==> src/rtl/data_register_fifo.sv <==
// Register-side buffering stage: a TX FIFO fed by the register write strobe and
// an RX FIFO drained by the register read strobe, with fill counts and sticky overflow.
module data_register_fifo #(
    parameter int WIDTH         = 8,
    parameter int DEPTH_LOG2    = 4,
    parameter int BLOCKING_READ = 0
) (
    input  logic                  clk,
    input  logic                  rst,
    input  logic [WIDTH-1:0]      writeData,
    input  logic                  writeData_en,
    output logic                  writeData_busy,
    output logic [WIDTH-1:0]      readData,
    input  logic                  readData_en,
    output logic                  readData_busy,
    output logic [WIDTH-1:0]      tx_data,
    output logic                  tx_valid,
    input  logic                  tx_ready,
    input  logic [WIDTH-1:0]      rx_data,
    input  logic                  rx_valid,
    output logic                  rx_ready,
    output logic [DEPTH_LOG2:0]   tx_count,
    output logic [DEPTH_LOG2:0]   rx_count,
    output logic                  rx_overflow,
    input  logic                  clear
);

    localparam int DEPTH = 1 << DEPTH_LOG2;
    localparam int PW    = DEPTH_LOG2 + 1;

    logic [WIDTH-1:0] tx_mem [DEPTH];
    logic [WIDTH-1:0] rx_mem [DEPTH];

    logic [PW-1:0] tx_wptr_q, tx_wptr_d, tx_rptr_q, tx_rptr_d;
    logic [PW-1:0] rx_wptr_q, rx_wptr_d, rx_rptr_q, rx_rptr_d;
    logic          rx_overflow_q, rx_overflow_d;

    logic tx_empty, tx_full, rx_empty, rx_full;
    logic tx_push, tx_pop, rx_push, rx_pop;

    always_comb begin
        tx_empty = (tx_wptr_q == tx_rptr_q);
        tx_full  = (tx_wptr_q[PW-1] != tx_rptr_q[PW-1]) &&
                   (tx_wptr_q[PW-2:0] == tx_rptr_q[PW-2:0]);
        rx_empty = (rx_wptr_q == rx_rptr_q);
        rx_full  = (rx_wptr_q[PW-1] != rx_rptr_q[PW-1]) &&
                   (rx_wptr_q[PW-2:0] == rx_rptr_q[PW-2:0]);

        // clear wins over every strobe in the same cycle
        tx_push = writeData_en && !tx_full && !clear;
        tx_pop  = tx_ready && !tx_empty && !clear;
        rx_push = rx_valid && !rx_full && !clear;
        rx_pop  = readData_en && !rx_empty && !clear;

        tx_wptr_d     = tx_push ? tx_wptr_q + PW'(1) : tx_wptr_q;
        tx_rptr_d     = tx_pop  ? tx_rptr_q + PW'(1) : tx_rptr_q;
        rx_wptr_d     = rx_push ? rx_wptr_q + PW'(1) : rx_wptr_q;
        rx_rptr_d     = rx_pop  ? rx_rptr_q + PW'(1) : rx_rptr_q;
        rx_overflow_d = rx_overflow_q || (rx_valid && rx_full);
        if (clear) begin
            tx_wptr_d     = '0;
            tx_rptr_d     = '0;
            rx_wptr_d     = '0;
            rx_rptr_d     = '0;
            rx_overflow_d = 1'b0;
        end
    end

    always_ff @(posedge clk or negedge rst) begin
        if (!rst) begin
            tx_wptr_q     <= '0;
            tx_rptr_q     <= '0;
            rx_wptr_q     <= '0;
            rx_rptr_q     <= '0;
            rx_overflow_q <= 1'b0;
        end else begin
            tx_wptr_q     <= tx_wptr_d;
            tx_rptr_q     <= tx_rptr_d;
            rx_wptr_q     <= rx_wptr_d;
            rx_rptr_q     <= rx_rptr_d;
            rx_overflow_q <= rx_overflow_d;
        end
    end

    // storage is intentionally left unreset
    always_ff @(posedge clk) begin
        if (tx_push) tx_mem[tx_wptr_q[PW-2:0]] <= writeData;
        if (rx_push) rx_mem[rx_wptr_q[PW-2:0]] <= rx_data;
    end

    always_comb begin
        writeData_busy = tx_full;
        tx_valid       = !tx_empty;
        tx_data        = tx_mem[tx_rptr_q[PW-2:0]];
        rx_ready       = !rx_full;
        readData       = rx_empty ? '0 : rx_mem[rx_rptr_q[PW-2:0]];
        readData_busy  = (BLOCKING_READ != 0) && rx_empty;
        tx_count       = tx_wptr_q - tx_rptr_q;
        rx_count       = rx_wptr_q - rx_rptr_q;
        rx_overflow    = rx_overflow_q;
    end

endmodule

==> config.mk <==
export PLATFORM = asap7
export DESIGN_NAME = data_register_fifo
export DESIGN_NICKNAME = d
export VERILOG_FILES = /design/src/rtl/data_register_fifo.sv
export SDC_FILE = /design/constraint.sdc
export NUM_CORES = 1
export LEC_CHECK = 0
export CELL_PAD_IN_SITES_DETAIL_PLACEMENT = 1
export CELL_PAD_IN_SITES_GLOBAL_PLACEMENT = 1
export CORE_MARGIN = 2.5
export CORE_UTILIZATION = 40
export CORNER = TC
export CTS_BUF_LIST = BUFx8_ASAP7_75t_R
export CTS_CLUSTER_SIZE = 25
export DETAILED_ROUTE_END_ITERATION = 12
export DONT_BUFFER_PORTS = 1
export GPL_ROUTABILITY_DRIVEN = 0
export PLACE_DENSITY_LB_ADDON = 0.25
export SETUP_SLACK_MARGIN = 15.0
export SYNTH_ARGS = -nofsm -noshare
export SYNTH_HDL_FRONTEND = slang
export SYNTH_SLANG_ARGS = --single-unit
export TNS_END_PERCENT = 100
==> constraint.sdc <==
# times in ps, capacitances in fF
create_clock -name clk -period 555 [get_ports clk]
set_input_delay 111 -clock clk [delete_from_list [all_inputs] [get_ports clk]]
set_output_delay 111 -clock clk [all_outputs]
set_load 1 [all_outputs]
# Yosys cells after proc, flatten, opt, wreduce, memory -nomap -nowiden
# Memory sizes are Yosys's and may differ from the RTL's.
# Cells that the tools add are included.
[classes]
reduce_logical = 21
muxes = 14
n_addsub = 6
eq_ne = 6
[op_table]
columns = ["op", "n"]
rows = [
  ["$mux W5", 8],
  ["$add A5 B1 Y5 const B", 4],
  ["$logic_and A1 B1 Y1", 11],
  ["$eq A5 B5 Y1", 2],
  ["$sub A5 B5 Y5", 2],
  ["$eq A4 B4 Y1", 2],
  ["$mux W8", 1],
  ["$reduce_bool A2 Y1", 4],
  ["$logic_not A1 Y1", 5],
  ["$mux W1", 5],
  ["$ne A1 B1 Y1", 2],
  ["$logic_or A1 B1 Y1", 1],
]
[word_totals]
output_inout_bits = 31
memories = 2
input_bits = 23
mem_bits_rw = 256
register_bits = 21
[memory_table]
columns = ["memory", "depth", "width", "rd", "rd_ports_with_merged_regs", "wr", "line_no", "source"]
rows = [
  ["rx_mem", 16, 8, 1, 0, 1, "32", "logic [WIDTH-1:0] rx_mem [DEPTH];"],
  ["tx_mem", 16, 8, 1, 0, 1, "31", "logic [WIDTH-1:0] tx_mem [DEPTH];"],
]

# Longest topological paths before layout
# Gate-level depths: netlist of run 1.
[logic_depth]
depth_word = 7
depth_mapped = 10

# Least setup slack after synthesis of run 1
# No wires, ideal clock.
[synth_path]
path_type = "reg-to-output"
startpoint = "register tx_rptr_q[0]"
endpoint = "output port tx_count[4]"
required_time_ps = 444.0
path_buffers = 2
t_arrival_ps = 290.9
path_slack_ps = 153.1
stages_incl_launch_ff = 9
cell_sequence = "DFFASRHQNx1 -> BUFx6f -> INVx1 -> BUFx2 -> AND2x2 -> FAx1 -> MAJx2 -> MAJx2 -> XNOR2x2"
[synth_between]
elab_chain_len = 1
[synth_rtl]
columns = ["element", "line_no", "source"]
rows = [
  ["start: declaration", "34", "logic [PW-1:0] tx_wptr_q, tx_wptr_d, tx_rptr_q, tx_rptr_d;"],
  ["start signal: assignment", "78", "tx_rptr_q <= tx_rptr_d;"],
  ["$sub A5 B5 Y5", "98", "tx_count = tx_wptr_q - tx_rptr_q;"],
  ["end: declaration", "22", "output logic [DEPTH_LOG2:0] tx_count,"],
]
# Every way passes these cells.

# Final worst setup path of run 1
[layout_path]
startpoint = "register rx_rptr_q[0]"
endpoint = "output port readData[4]"
[layout_between]
elab_chain_len = 2
word_cells_on_any_way = 3
[layout_rtl]
columns = ["element", "line_no", "source"]
rows = [
  ["start: declaration", "35", "logic [PW-1:0] rx_wptr_q, rx_wptr_d, rx_rptr_q, rx_rptr_d;"],
  ["start signal: assignment", "80", "rx_rptr_q <= rx_rptr_d;"],
  ["$mem_v2 Z16 W8 or $eq A5 B5 Y1 (tied branches)", "-", ""],
  ["$mux W8 *", "96", "readData = rx_empty ? '0 : rx_mem[rx_rptr_q[PW-2:0]];"],
  ["end: declaration", "13", "output logic [WIDTH-1:0] readData,"],
]
# Mark *: on every way between the ends. The rest lies on a longest branch, timed or not.

==> flow_summary_export.csv, run 1 <==
group,metric,value,unit
critical_path,arrival,427,ps
yosys,synth.cell_area,200,sq um
global_route,grt_overflow,0,
place,port_buffers,0,
floorplanning,die-area,750,sq um
floorplanning,chipWidth,27.4,um
yosys,syn-mean-instance-area,0.128,sq um
clocking,clk_pin_slew,16,ps
yosys,synth_warnings,1,
clocking,cts_tree,"built",
timing,finalHoldWorstSlack,23.9,ps
status,status,"finished clean",
hold_path,hp-class,"input pin to register",
detailed_routing,drc_errors,0,
detailed_routing,via_per_inst,7.76,
detailed_routing,drt_iter0_markers,301,
clocking,clock_sinks,277,
place,dp_hpwl,2920,um
global_route,grt_pass1_wl,6770,um
timing,finalSetupViolations,0,
floorplanning,core.rowCount,82,
timing,fmax,1860,MHz
floorplanning,ios,54,
place,dp.cells,1619,
clocking,htreeDepth,2,
timing,period_share,0.969,
detailed_routing,drtPass1Iterations,4,
timing,hold_viol_final,0,
timing,finClkSkew,5.00,ps
yosys,synth-seq-area-share,0.412,
pwr,power,1.57,mW
yosys,synth_flop_cell,"DFFHQNx1",
global_route,track_usage,0.0701,
floorplanning,start_util,0.406,
floorplanning,core,494,sq um
yosys,synthArstFlopShare,0.0758,
job,maxCapViolCount,0,
global_route,grt_pass1_vias,11900,
critical_path,worstSetupPathType,"register to primary output",
global_route,grt_max_degree,108,
clocking,clk_latency,83,ps
timing,report.final.slew_viol_count,0,
timing,post-route-min-period,538,ps
yosys,synth.distinct_cells,39,
critical_path,startpoint_type,"register",
timing,worstMarginPinSlew,236,ps
timing,tns,0,ps
finish,fill_cells,2940,
yosys,syn_inst,1562,
timing,relSlewSlack,0.263,
pwr,ir_worst_vdd,2.64,mV
critical_path,crit_fanout,104,
detailed_routing,wl,4500,um
detailed_routing,wl_per_cell,2.67,um
critical_path,cp.required,444,ps
detailed_routing,drtAntennaViolNets,0,
detailed_routing,vias,13000,
finish,drive_gt1_frac,0.231,
timing,rsz0062_at_grt,"false",
floorplanning,die_h,27.4,um
finish,nets,1523,
clocking,clock-root-buffer,"BUFx8",
pwr,leakagePower,181,nW
clocking,clock_path_buffers,3,
finish,diodes,0,
yosys,synth-seq-cells,277,
finish,fin_cells,1682,
critical_path,critPathCaptureType,"primary output",
finish,area_growth,1.55,%
pwr,power_density,7730,nW/um^2
clocking,cts_buffers,37,
[metal layers]
layer,GRT usage,wire length [um],vias to the layer above
M6,0,0,0
M1,-,-,5027
M5,0.0159,135,0
M3,0.131,2000,528
M7,0,0,-
M4,0.0188,337,96
M2,0.175,2020,7394
[metrics by stage]
step	cell area, sq um	utilization	setup WS (ps)
detailed placement	195	0.395	109
global route	204	0.412	24.8
finish	204	0.412	17.0
CTS	203	0.412	30.0
floorplan	201	-	153
global placement	195	0.395	121
[critical path, stage by stage (launching register included)]
cell,delay [ps]
DFFASRHQNx1,72
BUFx24,41
OA211x2,89
OR3x1,33
AO21x1,23
AND4x1,22
[sequential cells by signal, indices dropped and copies added (netlist names)]
signal       count
tx_mem         128
tx_rptr_q        5
rx_overflow      1
tx_wptr_q        5
rx_wptr_q        5
rx_mem         128
rx_rptr_q        5
[final cells by class]
cell class	count	area, sq um	area share
clock buffers	42	7.35	0.0361
tie cells	22	0.962	0.00473
clock inverters	19	0.889	0.00437
flip-flops and latches	277	82.6	0.406
well taps	164	4.78	0.0235
multi-input cells	1005	99.0	0.486
repair buffers	15	1.87	0.00917
inverters	138	6.09	0.0299
[what timing repair did]
| action | CTS | global route |
|---|---|---|
| hold buffers | 2 | 0 |
| setup buffers | 0 | 0 |
| endpoints found under the setup margin | 0 | 8 |
| endpoints found under the hold margin | 14 | 0 |
| resized for setup | 0 | 5 |
[cells in the mapped netlist, types with 19 or more instances]
cell / number / area, sq um
OA211x2: 118 / 13.8
OAI21x1: 21 / 2.45
AND3x1: 46 / 4.02
DFFHQNx1: 256 / 74.6
NOR2x1: 191 / 16.7
XNOR2x2: 19 / 3.05
AO21x1: 204 / 17.8
AND2x2: 26 / 2.27
OA21x2: 63 / 6.43
OR3x1: 29 / 2.54
BUFx2: 77 / 5.61
INVx1: 136 / 5.95
BUFx6f: 20 / 2.92
NAND2x1: 182 / 15.9
AO21x2: 22 / 2.25
BUFx3: 35 / 3.06
DFFASRHQNx1: 21 / 7.96
[cells by family (layout without fill, tap and decap cells)]
| kind of cell | count (synthesis) | in the layout | synth area share |
|---|---|---|---|
| compound gates | 441 | 441 | 0.222 |
| xor+xnor | 30 | 30 | 0.0241 |
| fa+ha+maj | 8 | 8 | 0.00669 |
| buf+inv | 278 | 214 | 0.0935 |
| flops | 277 | 277 | 0.412 |
| other cells | 2 | 22 | 0.000436 |
| simple gates | 526 | 526 | 0.241 |
[worst paths after layout]
| kind | startpoint | endpoint | slack [ps] | cells past startpoint |
|---|---|---|---|---|
| setup / recovery | rx_rptr_q[0] | readData[4] | 17 | 5 |
| hold / removal | clear | tx_wptr_q[0] | 24 | 1 |
| setup reg to reg | tx_wptr_q[0] | tx_mem[13][1] | 121 | 6 |
| hold reg to reg | tx_mem[5][3] | tx_mem[5][3] | 52 | 1 |
| max in group asynchronous | rst | rx_rptr_q[3] | 504 | 1 |
| min in group asynchronous | rst | rx_rptr_q[4] | 27 | 1 |
[power by group]
| group | leakage, nW | switching, mW | internal [mW] |
|---|---|---|---|
| combinational | 112 | 0.153 | 0.191 |
| sequential | 59.0 | 0.0565 | 0.695 |
| clock | 10.6 | 0.214 | 0.262 |
[layout by cell type (no fill, tap or decap), types with 29 or more instances in the layout]
cell type / n
NOR2x1: 191
DFFHQNx1: 256
OR3x1: 29
BUFx8: 42
OA211x2: 118
OA21x2: 63
AND3x1: 46
INVx1: 151
AO21x1: 204
NAND2x1: 182
No activity file was read; power rests on OpenSTA's default activity.
==> run 2: changes to the inputs <==
Settings changed: SLEW_MARGIN set to 20.
Clock period 555 ps to 650 ps, I/O delays scaled along.
==> run 2 against run 1 <==
  * Power is 14% lower
  * Sequential share of layout area is 0.052 points higher
  * Wire length is 0.27% higher
  * Worst hold slack worse by 3.1 ps
  * Setup slack better by 54 ps
  * Via count is 0.65% higher
  * Die area stayed put
  * Cell area is 0.13% lower
  * Critical path depth stayed put
  * Sequential power is 15% lower
  * Largest power group unchanged
  * Global-route usage hardly changed
==> flow_summary_export.csv, run 2 (synthesized netlist as in run 1, its figures left out) <==
group,metric,value,unit
status,status,"finished clean",
timing,report.final.slew_viol_count,0,
clocking,htreeDepth,2,
pwr,ir_worst_vdd,1.97,mV
critical_path,arrival,449,ps
detailed_routing,wl,4510,um
critical_path,reg2reg_from,"rx_rptr_q[2]",
finish,layout.cells.most_common,"DFFHQNx1",
pwr,power_density,6630,nW/um^2
critical_path,worstSetupPathType,"register to primary output",
detailed_routing,wl_per_cell,2.69,um
critical_path,rr_worst_depth,5,
timing,worstMarginPinSlew,269,ps
global_route,grt_max_degree,109,
timing,rsz0062_at_grt,"false",
timing,finalSetupViolations,0,
floorplanning,start_util,0.406,
clocking,clock-root-buffer,"BUFx8",
critical_path,cpPeakStageDelay,113,ps
finish,drive_gt1_frac,0.229,
critical_path,critPathCaptureType,"primary output",
critical_path,crit_family,"flip-flops",
finish,diodes,0,
clocking,clk_pin_slew,15,ps
finish,area_growth,1.42,%
critical_path,r2r-end,"rx_mem[5][1]",
pwr,leakagePower,180,nW
place,dpl_worst_slack,114,ps
finish,fill_cells,2943,
critical_path,critPathSlowestCell,"DFFASRHQNx1",
clocking,cts_resized,0,
detailed_routing,routedLengthm2,2050,um
finish,post-route-util,0.412,
timing,tns,0,ps
detailed_routing,via_per_inst,7.83,
finish,final_cell_mix,"DFFHQNx1 (256), AO21x1 (204), NOR2x1 (191), NAND2x1 (182), INVx1 (148)",
timing,period_share,0.890,
floorplanning,ios,54,
detailed_routing,drc_errors,0,
detailed_routing,drtAntennaViolNets,0,
place,dp_hpwl,2960,um
global_route,grt_pass1_vias,11700,
detailed_routing,wl_m3,2000,um
floorplanning,die_h,27.4,um
critical_path,rrSetupSlack,159,ps
timing,fin_ws,71.2,ps
clocking,clock_sinks,277,
pwr,power,1.35,mW
global_route,track_usage,0.0702,
job,maxCapViolCount,0,
timing,fmax,1730,MHz
hold_path,hp-class,"input pin to async pin",
critical_path,cp_cell_sequence,"INVx1, OA211x2, OR3x1, AND3x1, AO21x1",
clocking,cts_tree,"built",
timing,relSlewSlack,0.159,
timing,hold_viol_final,0,
place,dpl_cell_area,194,sq um
floorplanning,core.rowCount,82,
clocking,cts_hold_buffers,0,
floorplanning,die-area,750,sq um
floorplanning,chipWidth,27.4,um
critical_path,startpoint_type,"register",
clocking,clk_latency,85,ps
finish,fin_cells,1676,
clocking,cts_buffers,37,
place,dp.cells,1615,
clocking,clock_path_buffers,3,
global_route,grt_pass1_wl,6780,um
floorplanning,core,494,sq um
global_route,grt_overflow,0,
detailed_routing,route.m4.wl,329,um
timing,finClkSkew,6.79,ps
timing,post-route-min-period,579,ps
timing,finalHoldWorstSlack,20.8,ps
critical_path,path_buf_inv,1,
detailed_routing,drtPass1Iterations,4,
clocking,post-cts-setup-buffers,0,
place,port_buffers,0,
critical_path,cp.required,520,ps
finish,finish.instance_area,203,sq um
detailed_routing,vias,13100,
detailed_routing,drt_iter0_markers,329,
critical_path,crit_fanout,16,
finish,nets,1518,
## run 2: cell count changes in the layout (fill, tap and decap cells not counted)
| cell | change |
|---|---|
| INVx1 | -3 |
| BUFx2 | -2 |
| BUFx10 | -1 |
| BUFx3 | -1 |
| BUFx6f | -1 |
| CKINVDCx5p33 | +1 |
| INVx3 | -1 |
| INVx4 | +1 |
| INVx6 | +1 |
## run 2: cell type report
| class | count | area [sq um] | share of cell area |
|---|---|---|---|
| multi-input combinational | 1005 | 99.0 | 0.487 |
| clock buffer | 42 | 7.35 | 0.0361 |
| tie | 22 | 0.962 | 0.00473 |
| timing repair buffer | 10 | 1.28 | 0.00631 |
| tap | 164 | 4.78 | 0.0235 |
| inverter | 138 | 6.09 | 0.0300 |
| sequential | 277 | 82.6 | 0.406 |
| clock inverter | 18 | 1.21 | 0.00595 |
## run 2: worst reg2reg max path, stage delays in order, from the launching register on
cell and delay, ps:
DFFASRHQNx1 120, XOR2x2 61, OR5x1 106, AND4x1 131, NOR2x1 36, AO21x1 27
## run 2: routing by layer
metal / global-route usage / up-vias / share of wire
M1: - / 5015 / -
M2: 0.178 / 7450 / 0.45
M3: 0.129 / 561 / 0.44
M4: 0.0185 / 102 / 0.073
M5: 0.0162 / 2 / 0.029
M6: 0 / 0 / 0
M7: 0 / - / 0
## run 2: power breakdown
part | internal (mW) | switching (mW) | total [mW]
clock | 0.225 | 0.189 | 0.414
sequential | 0.593 | 0.0487 | 0.642
combinational | 0.163 | 0.130 | 0.292
## run 2: how the worst max path moves through the flow
stage                       from  cells past startpoint           to  slack, ps
global route        tx_rptr_q[2]                      5   tx_data[5]         43
detailed placement  rx_rptr_q[2]                      5  readData[6]        114
floorplan           tx_rptr_q[0]                      8  tx_count[4]        229
CTS                 rx_rptr_q[2]                      5  readData[6]         19
global placement    rx_rptr_q[2]                      5  readData[6]        127
finish              tx_rptr_q[2]                      5   tx_data[5]         71
==> run 3: changes to the inputs <==
Settings changed: PLACE_DENSITY set to 0.64, PLACE_DENSITY_LB_ADDON 0.25 to not set.
==> run 3 against run 2 <==
  * Sequential power about the same
  * Die area unchanged
  * Clock power up 3%
  * Largest cell class unchanged
  * Register-to-register slack better by 28 ps
  * Global-route usage down 0.15 points
  * Wire length down 3.3%
  * Sequential cell count unchanged
  * Cell area about the same
==> flow_summary_export.csv, run 3 (synthesized netlist as in run 1, its figures left out) <==
group,metric,value,unit
timing,tns,0,ps
place,port_buffers,0,
timing,rsz0062_at_grt,"false",
detailed_routing,vias,12800,
detailed_routing,drtPass1Iterations,4,
floorplanning,die_h,27.4,um
timing,finalSetupViolations,0,
status,status,"finished clean",
critical_path,cp_cell_sequence,"BUFx6f, OA211x2, OA33x2, AND3x1",
detailed_routing,drt_iter0_markers,248,
global_route,grt_pass1_wl,6640,um
clocking,cts_hold_buffers,0,
finish,layout.cells.most_common,"DFFHQNx1",
finish,diodes,0,
floorplanning,chipWidth,27.4,um
timing,worstMarginPinSlew,275,ps
timing,period_share,0.855,
job,maxCapViolCount,0,
finish,nets,1516,
finish,fill_cells,2943,
hold_path,hp-class,"input pin to async pin",
timing,fmax,1800,MHz
floorplanning,core,494,sq um
detailed_routing,wl_m3,2180,um
clocking,clock_sinks,277,
critical_path,arrival,426,ps
critical_path,crit_fanout,103,
place,dp_hpwl,2790,um
critical_path,critPathSlowestCell,"OA211x2",
pwr,leakagePower,181,nW
detailed_routing,route.m4.wl,251,um
detailed_routing,routedLengthm2,1830,um
finish,area_growth,1.51,%
global_route,grt_max_degree,109,
timing,hold_viol_final,0,
timing,finClkSkew,6.37,ps
timing,relSlewSlack,0.141,
critical_path,startpoint_type,"register",
critical_path,cpPeakStageDelay,80,ps
clocking,cts_buffers,36,
clocking,cts_resized,0,
detailed_routing,wl_per_cell,2.60,um
clocking,clk_latency,84,ps
finish,post-route-util,0.412,
clocking,clock_path_buffers,3,
floorplanning,start_util,0.406,
clocking,cts_tree,"built",
clocking,htreeDepth,2,
global_route,grt_overflow,0,
finish,final_cell_mix,"DFFHQNx1 (256), AO21x1 (204), NOR2x1 (191), NAND2x1 (182), INVx1 (146)",
floorplanning,ios,54,
timing,post-route-min-period,556,ps
floorplanning,core.rowCount,82,
critical_path,rr_worst_depth,6,
detailed_routing,wl,4360,um
critical_path,critPathCaptureType,"primary output",
pwr,power_density,6690,nW/um^2
detailed_routing,drc_errors,0,
finish,multi_input_area,99.0,sq um
global_route,track_usage,0.0687,
floorplanning,die-area,750,sq um
finish,drive_gt1_frac,0.231,
detailed_routing,drtAntennaViolNets,0,
clocking,clk_pin_slew,16,ps
clocking,clock-root-buffer,"BUFx8",
finish,ff_latch_area,82.6,sq um
timing,report.final.slew_viol_count,0,
detailed_routing,via_per_inst,7.63,
clocking,post-cts-setup-buffers,0,
pwr,ir_worst_vdd,1.94,mV
critical_path,worstSetupPathType,"register to primary output",
critical_path,cp.required,520,ps
global_route,grt_pass1_vias,12000,
## run 3: cell types whose count changed in the layout (fill, tap and decap cells not counted), moves of 2 or more
cell   change
INVx3      +2
INVx1      -2
BUFx8      +3
BUFx3      -2
## run 3: where the power goes
part / total (mW) / internal [mW] / switching, mW
combinational: 0.291 / 0.163 / 0.128
sequential: 0.641 / 0.593 / 0.0480
clock: 0.428 / 0.239 / 0.189
## run 3: worst max-delay path, delay by kind of cell (launching register included)
kind	cells	cell delay, ps
AND/OR/NAND/NOR	1	23
AO/OA/AOI/OAI	2	122
flip-flops	1	76
buffers and inverters	1	42
## run 3: worst paths after layout
kind,from,to,slack [ps]
worst max register to register,rx_rptr_q[3],rx_mem[10][5],187
worst max-delay path,rx_rptr_q[0],readData[3],94
max in group asynchronous,rst,rx_wptr_q[3],610
min in group clk,clear,rx_rptr_q[0],42
worst min-delay path,rst,rx_rptr_q[0],21
worst min register to register,tx_mem[5][6],tx_mem[5][6],52
## run 3: stage by stage
| stage | hold WS, ps | std cells | area (sq um) | setup WS [ps] | power [mW] |
|---|---|---|---|---|---|
| 5_1_grt | 14.8 | 1677 | 203 | 78.9 | 1.41 |
| 6_report | 21.3 | 1677 | 203 | 94.0 | 1.36 |
| 4_1_cts | 16.6 | 1676 | 203 | 90.3 | 1.37 |
| 3_3_place_gp | 51.6 | 1614 | 194 | 183 | 0.945 |
| 2_1_floorplan | 50.2 | 1582 | 201 | 229 | 0.930 |
| 3_5_place_dp | 51.9 | 1614 | 194 | 179 | 0.947 |
## run 3: final cells by class
cell class	instances	share of cell area
inverters	138	0.0299
clock buffers	45	0.0387
repair buffers	9	0.00616
clock inverters	17	0.00444
flip-flops and latches	277	0.406
multi-input cells	1005	0.487
tie cells	22	0.00473
well taps	164	0.0235
## run 3: metal layers
metal,vias to the layer above,track usage,share of wire
M2,7273,0.151,0.42
M3,410,0.148,0.50
M5,0,0.0147,0.023
M7,-,0,0
M1,5013,-,-
M6,0,0,0
M4,92,0.0176,0.058
